--- config.mk ---
export PLATFORM = ihp-sg13g2
export DESIGN_NAME = aes50_clk_pattern_gen
export DESIGN_NICKNAME = d
export VERILOG_FILES = /design/src/rtl/aes50_clk_pattern_gen.sv
export SDC_FILE = /design/constraint.sdc
export NUM_CORES = 1
export LEC_CHECK = 0
export ABC_CLOCK_PERIOD_IN_PS = 3300
export BUFFER_PORTS_ARGS = -buffer_cell sg13g2_buf_2
export CAP_MARGIN = 0
export CORE_MARGIN = 24
export CORE_UTILIZATION = 30
export DETAILED_ROUTE_END_ITERATION = 10
export HOLD_SLACK_MARGIN = 0.06
export PLACE_DENSITY = 0.53
export SLEW_MARGIN = 10
export SYNTH_ARGS = -nofsm -noshare
export SYNTH_HDL_FRONTEND = slang
export SYNTH_SLANG_ARGS = --single-unit
export TNS_END_PERCENT = 100
--- constraint.sdc ---
create_clock -name refclk -period 3.3 [get_ports refclk]
set_clock_uncertainty 0.05 [all_clocks]
set_input_delay 0.33 -clock refclk [delete_from_list [all_inputs] [get_ports refclk]]
set_output_delay 0.33 -clock refclk [all_outputs]
set_load 0.02 [all_outputs]
--- src/rtl/aes50_clk_pattern_gen.sv ---
// AES50 clock half-bit pattern generator: two half-bits per refclk cycle, with
// programmable period/duty and a lengthened-high marker period once per frame.
module aes50_clk_pattern_gen #(
    parameter int unsigned PERIOD_HB = 8,
    parameter int unsigned HIGH_HB   = 4,
    parameter int unsigned MARK_HB   = 6,
    parameter int unsigned CNT_W     = 16
) (
    input  logic             refclk,
    input  logic             reset,
    input  logic             enable,
    input  logic             fs_sync,
    output logic [1:0]       data,
    output logic             running,
    output logic             period_start,
    output logic             marker_sent,
    output logic             sync_overrun,
    output logic [CNT_W-1:0] frame_periods
);

    localparam int unsigned HB_W = $clog2(PERIOD_HB + 1);
    localparam logic [HB_W-1:0] LAST_HB = HB_W'(PERIOD_HB - 2);
    localparam logic [HB_W-1:0] HIGH_L  = HB_W'(HIGH_HB);
    localparam logic [HB_W-1:0] MARK_L  = HB_W'(MARK_HB);

    typedef enum logic {IDLE, RUN} state_t;

    state_t            state;
    logic [HB_W-1:0]   hb_cnt;
    logic [HB_W-1:0]   hl;
    logic              pending;
    logic [CNT_W-1:0]  per_cnt;

    logic              start;
    logic              mark;
    logic [HB_W-1:0]   hl_cur;
    logic [HB_W-1:0]   hb_odd;

    // The high length for the start cycle is chosen combinationally so that a
    // strobe arriving on the start cycle itself turns that period into a marker.
    always_comb begin
        start  = (state == RUN) && (hb_cnt == '0);
        mark   = start && (pending || fs_sync);
        hl_cur = hl;
        if (start) begin
            hl_cur = mark ? MARK_L : HIGH_L;
        end
        hb_odd = hb_cnt + HB_W'(1);
    end

    always_ff @(posedge refclk) begin
        if (reset) begin
            state         <= IDLE;
            hb_cnt        <= '0;
            hl            <= '0;
            pending       <= 1'b0;
            per_cnt       <= '0;
            data          <= '0;
            running       <= 1'b0;
            period_start  <= 1'b0;
            marker_sent   <= 1'b0;
            sync_overrun  <= 1'b0;
            frame_periods <= '0;
        end else begin
            running      <= (state == RUN);
            period_start <= start;
            marker_sent  <= mark;
            sync_overrun <= fs_sync && pending && !start;
            data         <= (state == RUN) ? {hb_odd < hl_cur, hb_cnt < hl_cur} : 2'b00;

            if (start) begin
                hl <= hl_cur;
            end

            if (start) begin
                pending <= 1'b0;
            end else if (fs_sync) begin
                pending <= 1'b1;
            end

            if (start) begin
                if (mark) begin
                    frame_periods <= per_cnt;
                    per_cnt       <= CNT_W'(1);
                end else if (per_cnt != '1) begin
                    per_cnt <= per_cnt + CNT_W'(1);
                end
            end

            case (state)
                IDLE: begin
                    hb_cnt <= '0;
                    if (enable) begin
                        state <= RUN;
                    end
                end
                RUN: begin
                    if (hb_cnt == LAST_HB) begin
                        hb_cnt <= '0;
                        if (!enable) begin
                            state <= IDLE;
                        end
                    end else begin
                        hb_cnt <= hb_cnt + HB_W'(2);
                    end
                end
                default: begin
                    state  <= IDLE;
                    hb_cnt <= '0;
                end
            endcase
        end
    end

endmodule

==> results of run 1 <==
synth_stat cells:
cell	instances
nor4_1	3
xnor2_1	1
dfrbpq_1	47
nand2_1	15
a21o_1	1
nor3_1	9
nor2b_1	4
nor2_1	16
a21oi_2	1
nor4_2	1
nand2b_1	6
buf_2	1
and3_1	5
nand4_1	8
mux2_1	4
a221oi_1	2
a21oi_1	16
buf_1	9
nand3b_1	3
a22oi_1	16
inv_1	28
or2_1	3
or4_1	3
tiehi	1
and2_1	3
o21ai_1	15
nor3_2	2
nand3_1	5
cell type report:
| class | count | area, um2 | share of cell area [%] |
|---|---|---|---|
| multi-input cells | 142 | 1420 | 30.3 |
| tie cells | 47 | 341 | 7.31 |
| clock inverters | 1 | 5.44 | 0.117 |
| inverters | 28 | 152 | 3.26 |
| flip-flops and latches | 47 | 2300 | 49.3 |
| repair buffers | 38 | 321 | 6.88 |
| clock buffers | 9 | 131 | 2.80 |
logic make-up (layout without fill, tap and decap cells):
| logic type | count (synthesis) | in the layout | share of synthesized area, % |
|---|---|---|---|
| compound gates | 51 | 51 | 12.9 |
| buf+inv | 38 | 76 | 5.74 |
| simple gates | 86 | 86 | 20.7 |
| mux | 4 | 4 | 1.84 |
| other cells | 1 | 47 | 0.184 |
| xor+xnor | 1 | 1 | 0.367 |
| flops | 47 | 47 | 58.3 |
worst reg2reg max path: stages (launching register included):
cell and delay [ns]:
dfrbpq_1 0.24, nand4_1 0.32, nor4_2 0.27, nand3_1 0.20, or4_1 0.23, o21ai_1 0.04
metal layers:
| metal | wire length [um] | up-vias |
|---|---|---|
| Metal5 | 0 | - |
| Metal4 | 31 | 0 |
| Metal3 | 3320 | 15 |
| Metal2 | 3490 | 750 |
| Metal1 | - | 952 |
registers in the layout, summed over array words and instances (netlist names):
register and count:
data 2, frame_periods 16, hb_cnt 3, hl 4, marker_sent 1, pending 1, per_cnt 16, period_start 1
running 1, state 1, sync_overrun 1
worst min path at each step:
stage,startpoint,end
floorplan,hl[0],hl[0]
global placement,hl[0],hl[0]
detailed placement,hl[0],hl[0]
CTS,fs_sync,sync_overrun
global route,enable,state
finish,enable,state
cells in the final DEF, fill, tap and decap left out, types with 3 or more instances in the layout:
cell type | synthesis | final
dfrbpq_1 | 47 | 47
tiehi | 1 | 47
inv_1 | 28 | 29
buf_2 | 1 | 25
a21oi_1 | 16 | 16
nor2_1 | 16 | 16
a22oi_1 | 16 | 16
nand2_1 | 15 | 15
o21ai_1 | 15 | 15
buf_1 | 9 | 13
nor3_1 | 9 | 9
buf_4 | 0 | 9
nand4_1 | 8 | 8
nand2b_1 | 6 | 6
nand3_1 | 5 | 5
and3_1 | 5 | 5
nor2b_1 | 4 | 4
mux2_1 | 4 | 4
nand3b_1 | 3 | 3
or2_1 | 3 | 3
nor4_1 | 3 | 3
or4_1 | 3 | 3
and2_1 | 3 | 3
per-stage QoR:
stage,std cells,total power [mW],util [%],hold slack [ns]
2_1_floorplan,274,0.827,-,0.204
3_3_place_gp,302,0.844,36.0,0.220
3_5_place_dp,302,0.844,36.0,0.217
4_1_cts,312,1.07,37.1,0.200
5_1_grt,312,1.10,37.1,0.187
6_report,312,1.06,37.1,0.211
where the power goes:
group / internal [mW] / switching, mW
clock: 0.101 / 0.124
sequential: 0.780 / 0.00450
combinational: 0.0144 / 0.0357
total: 0.895 / 0.164
==> impl_metrics.ini, run 1 <==
[clocking]
cts_resized = 0
cts_setup_buffers = 0
postCtsHoldBufs = 0
clk_pin_slew_worst_paths_ns = 0.04
numClockSinks = 47
clock_path_buffers = 2
htree_levels = 3
cts_inserted_buffers = 9
clock_latency_ns = 0.24
cts_tree = done
clockRootBuffer = buf_4

[synthesis]
synth_area_um2 = 3950
yosys_warnings = 1
ys_types = 28
ys_seq_area_share_pct = 58.3
avgSynthCellArea_um2 = 17.3
ys_top_cells_by_area = dfrbpq_1 (58%), a22oi_1 (4.4%), inv_1 (3.9%)
synthCells = 228
synth_top_area_share_pct = 58.3
synth.largest_area_cell = dfrbpq_1
synth-seq-cells = 47

[setup_path]
critPathCaptureType = register
cp_cell_sequence = nand4_1, nor4_2, nand3_1, or4_1, o21ai_1
worst_ep_required_time_ns = 3.36
path_class = register to register
critPathSlowestCell = nand4_1
rrSetupSlack_ns = 1.83
r2r_cells = 5
start_kind = register
rr_endpoint = per_cnt[13]
cp_max_fo = 6
slowest_delay_ns = 0.32
path_depth = 5
r2r-start = per_cnt[2]
crit_end = per_cnt[13]
arrival_ns = 1.53
critPathLaunch = per_cnt[2]
path_buf_inv = 0
critPathTopFamily = simple AND/OR/NAND/NOR gates

[floorplan]
start_util_pct = 31.4
well_tap_count = 0
die_h_um = 163
io_pins = 26
die-width_um = 163
fp.coreArea_um2 = 12600
dieArea_um2 = 26500
num_rows = 29

[sta]
slew-limit-headroom_pct = 83.2
slew_violations = 0
final-setup-viol-count = 0
worst_slew_pin_slew_ns = 0.421
fin_crit_sh_pct = 44.6
fin_ws_ns = 1.83
max_freq_mhz = 679
drv_fanout = 0
grt_setup_unrepaired = false
fin_crit_ns = 1.47
setup_tns_ns = 0
hold_viol = 0

[place]
portBuffers = 25
post-dp-hpwl_um = 5250
postPlaceCellArea_um2 = 4530
dp_slack_ns = 1.85
gp_congestion = 0.479

[global_route]
use_metal4_pct = 0
grtUsagemetal2_pct = 8.88
track_usage_pct = 3.75
grt_pass1_wl_um = 10900
grt_pass1_vias = 1786
grt_max_degree = 9
top_usage_layer = Metal2
grt_use_metal3_pct = 6.38
antenna_found_initial = 0
grt-ovfl-total = 0

[final_layout]
final_nets = 317
fill_cells = 816
syn_to_final_growth_pct = 18.1
drive_above_1_share_pct = 12.2
postLayoutCellArea_um2 = 4670
n_antenna_cell = 0

[route]
drt_iter0_markers = 56
drc_errors = 0
vias = 1717
via_per_inst = 5.50
first_pass_iters = 4
ant_nets = 0
drt-wirelength-per-cell_um = 21.9
routed_wl_um = 6850

[power]
max-vdd-ir-drop_mv = 3.89
p_per_area_nw_per_um2 = 227
p_leak_nw = 506

[job]
drv_cap = 0

[hold_path]
whs_path_depth = 3
min-delay-path-class = input pin to register

[outcome]
status = complete, no violations
Power figures use the tool's default switching activity.
==> run 2, diff against run 1 <==
- ABC_CLOCK_PERIOD_IN_PS: 3300 -> 1400
- clock period: 3.3 -> 1.4 ns (I/O delays scaled with it)
==> run 2 against run 1 <==
  * Clock power rose by 140%
  * First-iteration DRC count rose by 30%
  * Via count rose by 6.6%
  * Critical path depth did not move
  * Clock-buffer cell count did not move
  * Sequential share of layout area fell by 2.2 points
  * Wire length rose by 3.1%
  * Worst hold slack improved by 0.023 ns
  * Critical path type unchanged
  * Largest cell class unchanged
==> impl_metrics.ini, run 2 (synthesis results as in run 1) <==
[outcome]
status = complete, no violations

[clocking]
numClockSinks = 47
clk_pin_slew_worst_paths_ns = 0.05
htree_levels = 3
cts_tree = done
clockRootBuffer = buf_4
clock_latency_ns = 0.24
cts_inserted_buffers = 9
clock_path_buffers = 2

[route]
route.metal3.wl_um = 3430
routed-wl-metal4_um = 94
routed_wl_um = 7060
ant_nets = 0
drc_errors = 0
vias = 1830
first_pass_iters = 4
drt-wirelength-per-cell_um = 21.2
drt_iter0_markers = 73
metal2_length_um = 3540
via_per_inst = 5.50

[sta]
fin_crit_sh_pct = 96.1
grt_setup_unrepaired = false
worst_slew_pin_slew_ns = 0.235
fin_ws_ns = 0.0550
slew-limit-headroom_pct = 90.6
slew_violations = 0
drv_fanout = 0
setup_tns_ns = 0
timing.hold.ws_ns = 0.234
max_freq_mhz = 743
hold_viol = 0
final-setup-viol-count = 0
fin_crit_ns = 1.35

[setup_path]
rrSetupSlack_ns = 0.05
critPathLaunch = per_cnt[11]
cp_max_fo = 8
worst_ep_required_time_ns = 1.46
arrival_ns = 1.41
r2r-start = per_cnt[11]
critPathCaptureType = register
path_class = register to register
start_kind = register

[final_layout]
mostFrequentLayoutCells = dfrbpq_1 (47), tiehi (47), buf_2 (31)
drive_above_1_share_pct = 13.8
syn_to_final_growth_pct = 23.6
final_nets = 338
final_cells = 333
n_antenna_cell = 0
top_regs = frame_periods: 16 flops, per_cnt: 16 flops, hl: 4 flops
postLayoutCellArea_um2 = 4890

[power]
max-vdd-ir-drop_mv = 4.65
p_per_area_nw_per_um2 = 514
p_leak_nw = 491

[floorplan]
well_tap_count = 0
io_pins = 26
num_rows = 29
die_h_um = 163
fp.coreArea_um2 = 12600
dieArea_um2 = 26500
die-width_um = 163
start_util_pct = 31.4

[global_route]
grt_pass1_wl_um = 11300
grt_pass1_vias = 1882
antenna_found_initial = 0
grt-ovfl-total = 0
grt_max_degree = 9
track_usage_pct = 3.83

[place]
postPlaceCellArea_um2 = 4650
dp_slack_ns = 0.101
place_inst = 316
gp_congestion = 0.484
post-dp-hpwl_um = 5430
portBuffers = 25

[hold_path]
min-delay-path-class = register to register
worst_hold_startpoint = hl[0]

[job]
drv_cap = 0
==> run 2: cell type report <==
class | instances | area [um2]
Fill cell | 825 | 7690
Sequential cell | 47 | 2300
Multi-Input combinational cell | 142 | 1430
Timing Repair Buffer | 59 | 528
Tie cell | 47 | 341
Inverter | 28 | 152
Clock buffer | 9 | 131
Clock inverter | 1 | 5.44
==> run 2: worst max-delay path, stage by stage (launching register included) <==
cell and delay [ns]:
dfrbpq_1 0.22, nand4_1 0.25, or4_1 0.35, nand3_1 0.11, mux2_1 0.17, a21oi_1 0.07
==> run 2: per-stage QoR <==
step	total power, mW	utilization (%)
after floorplan	1.95	-
after global placement	2.00	37.0
after detailed placement	2.00	37.0
after CTS	2.53	38.4
after global routing	2.60	38.9
final	2.51	38.9
==> run 2: path summary, 6_finish.rpt <==
path | to | depth (start not counted)
worst min-delay path | hl[0] | 2
worst max-delay path | per_cnt[5] | 5
worst min register to register | hl[0] | 2
worst max register to register | per_cnt[5] | 5
==> run 2: power breakdown <==
group | internal, mW | total, mW | switching (mW)
sequential | 1.84 | 1.85 | 0.00930
clock | 0.238 | 0.529 | 0.291
combinational | 0.0477 | 0.137 | 0.0890
==> run 2: what timing repair did <==
item,4_1_cts,5_1_grt
hold endpoints to repair,2,1
endpoints found under the setup margin,0,6
setup buffers,0,3
gates resized for setup,0,1
hold buffers,3,1
==> run 2: layer usage <==
| metal | vias to the layer above | track usage, % | part of all wire, % |
|---|---|---|---|
| Metal4 | 0 | 0 | 1.3 |
| Metal1 | 995 | - | - |
| Metal2 | 806 | 8.68 | 50 |
| Metal5 | - | 0 | 0 |
| Metal3 | 29 | 6.83 | 49 |
==> run 3, diff against run 2 <==
- CTS_BUF_LIST: unset -> sg13g2_buf_2
==> run 3 against run 2 <==
  * Sequential share of layout area grew 0.50 points
  * First-iteration DRC count shrank 16%
  * Sequential power is essentially flat
  * Clock-buffer cell count is the same
  * Global-route usage is essentially flat
  * Die area is the same
  * Critical endpoint unchanged
  * Largest cell class unchanged
==> impl_metrics.ini, run 3 (synthesis results as in run 1) <==
[job]
drv_cap = 0

[route]
first_pass_iters = 4
drt-wirelength-per-cell_um = 21.1
vias = 1831
ant_nets = 0
drt_iter0_markers = 61
via_per_inst = 5.48
routed_wl_um = 7060
drc_errors = 0

[setup_path]
critPathCaptureType = register
worst_ep_required_time_ns = 1.49
path_class = register to register
critPathLaunch = per_cnt[0]
r2r_cells = 6
rr_endpoint = per_cnt[5]
r2r-start = per_cnt[0]
rrSetupSlack_ns = 0.08
arrival_ns = 1.41
crit_end = per_cnt[5]
start_kind = register
cp_max_fo = 8

[clocking]
cts_inserted_buffers = 9
cts_tree = done
clk_pin_slew_worst_paths_ns = 0.07
cts_resized = 0
clockRootBuffer = buf_2
numClockSinks = 47
clock_latency_ns = 0.27
clock_path_buffers = 2
htree_levels = 3

[sta]
setup_tns_ns = 0
slew-limit-headroom_pct = 90.6
max_freq_mhz = 758
grt_setup_unrepaired = false
fin_crit_ns = 1.32
slew_violations = 0
fin_crit_sh_pct = 94.2
drv_fanout = 0
final-setup-viol-count = 0
hold_viol = 0
worst_slew_pin_slew_ns = 0.236

[floorplan]
num_rows = 29
io_pins = 26
fp.coreArea_um2 = 12600
die-width_um = 163
well_tap_count = 0
dieArea_um2 = 26500
die_h_um = 163
start_util_pct = 31.4

[final_layout]
top_regs = frame_periods: 16 flops, per_cnt: 16 flops, hl: 4 flops
multi_input_area_um2 = 1420
seq_area_um2 = 2300
syn_to_final_growth_pct = 22.4
fill_cells = 832
drive_above_1_share_pct = 13.8
utilization_pct = 38.5
final_nets = 339
n_antenna_cell = 0
mostFrequentLayoutCells = dfrbpq_1 (47), tiehi (47), buf_2 (41)

[place]
gp_congestion = 0.484
post-dp-hpwl_um = 5430
portBuffers = 25

[power]
p_leak_nw = 493
comb_power_share_pct = 5.7
power_frac_clock_pct = 17.3
max-vdd-ir-drop_mv = 4.10
power.share.switching_pct = 15.9
p_per_area_nw_per_um2 = 493
internal-power_mw = 2.00
seq_power_share_pct = 77.0
netSwitchingPower_uw = 379

[hold_path]
min-delay-path-class = register to register
whs_path_depth = 2

[outcome]
status = complete, no violations

[global_route]
grt-ovfl-total = 0
track_usage_pct = 3.84
grt_pass1_wl_um = 11400
grt_max_degree = 9
antenna_found_initial = 0
grt_pass1_vias = 1883
## run 3: how the worst min path moves through the flow
stage / end / slack (ns) / startpoint
3_3_place_gp: hl[0] / 0.22 / hl[0]
5_1_grt: hl[0] / 0.26 / hl[0]
6_report: hl[0] / 0.24 / hl[0]
2_1_floorplan: sync_overrun / 0.19 / fs_sync
4_1_cts: sync_overrun / 0.25 / pending
3_5_place_dp: hl[0] / 0.23 / hl[0]
## run 3: routing by layer
layer   part of all wire (%)  global-route usage (%)  wire length, um  up-vias
Metal3                    49                    6.83             3440       28
Metal2                    49                    8.73             3490      809
Metal5                     0                       0                0        -
Metal4                   1.8                       0              126        0
Metal1                     -                       -                -      994
## run 3: worst max-delay path, stage by stage, from the launching register on
cell      delay, ns
dfrbpq_1       0.26
nand4_1        0.13
buf_2          0.11
or4_1          0.30
nand3_1        0.11
mux2_1         0.17
a21oi_1        0.07
## run 3: power groups by stage
stage	Sequential [mW]	Combinational, mW	Clock [mW]
2_1_floorplan	1.87	0.0753	0
3_3_place_gp	1.87	0.126	0
3_5_place_dp	1.87	0.126	0
4_1_cts	1.83	0.134	0.438
5_1_grt	1.83	0.154	0.485
6_report	1.83	0.135	0.412
## run 3: area by class of cell
class | instances | share of cell area [%]
timing repair buffer | 60 | 11.1
sequential | 47 | 47.6
clock buffer | 9 | 1.69
multi-input combinational | 142 | 29.3
inverter | 28 | 3.15
clock inverter | 1 | 0.113
tie | 47 | 7.05
## run 3: per-stage QoR
step	power, mW	setup slack, ns	cells	area, um2	hold slack, ns
2_1_floorplan	1.95	0.130	274	4290	0.186
3_3_place_gp	2.00	0.119	316	4650	0.220
3_5_place_dp	2.00	0.101	316	4650	0.226
4_1_cts	2.40	0.0632	330	4800	0.247
5_1_grt	2.47	0.00314	334	4840	0.261
6_report	2.38	0.0813	334	4840	0.240
## run 3: repair_timing
| action | CTS | global route |
|---|---|---|
| setup endpoints to repair | 0 | 7 |
| setup buffers | 0 | 4 |
| hold endpoints to repair | 3 | 0 |
| hold buffers | 4 | 0 |
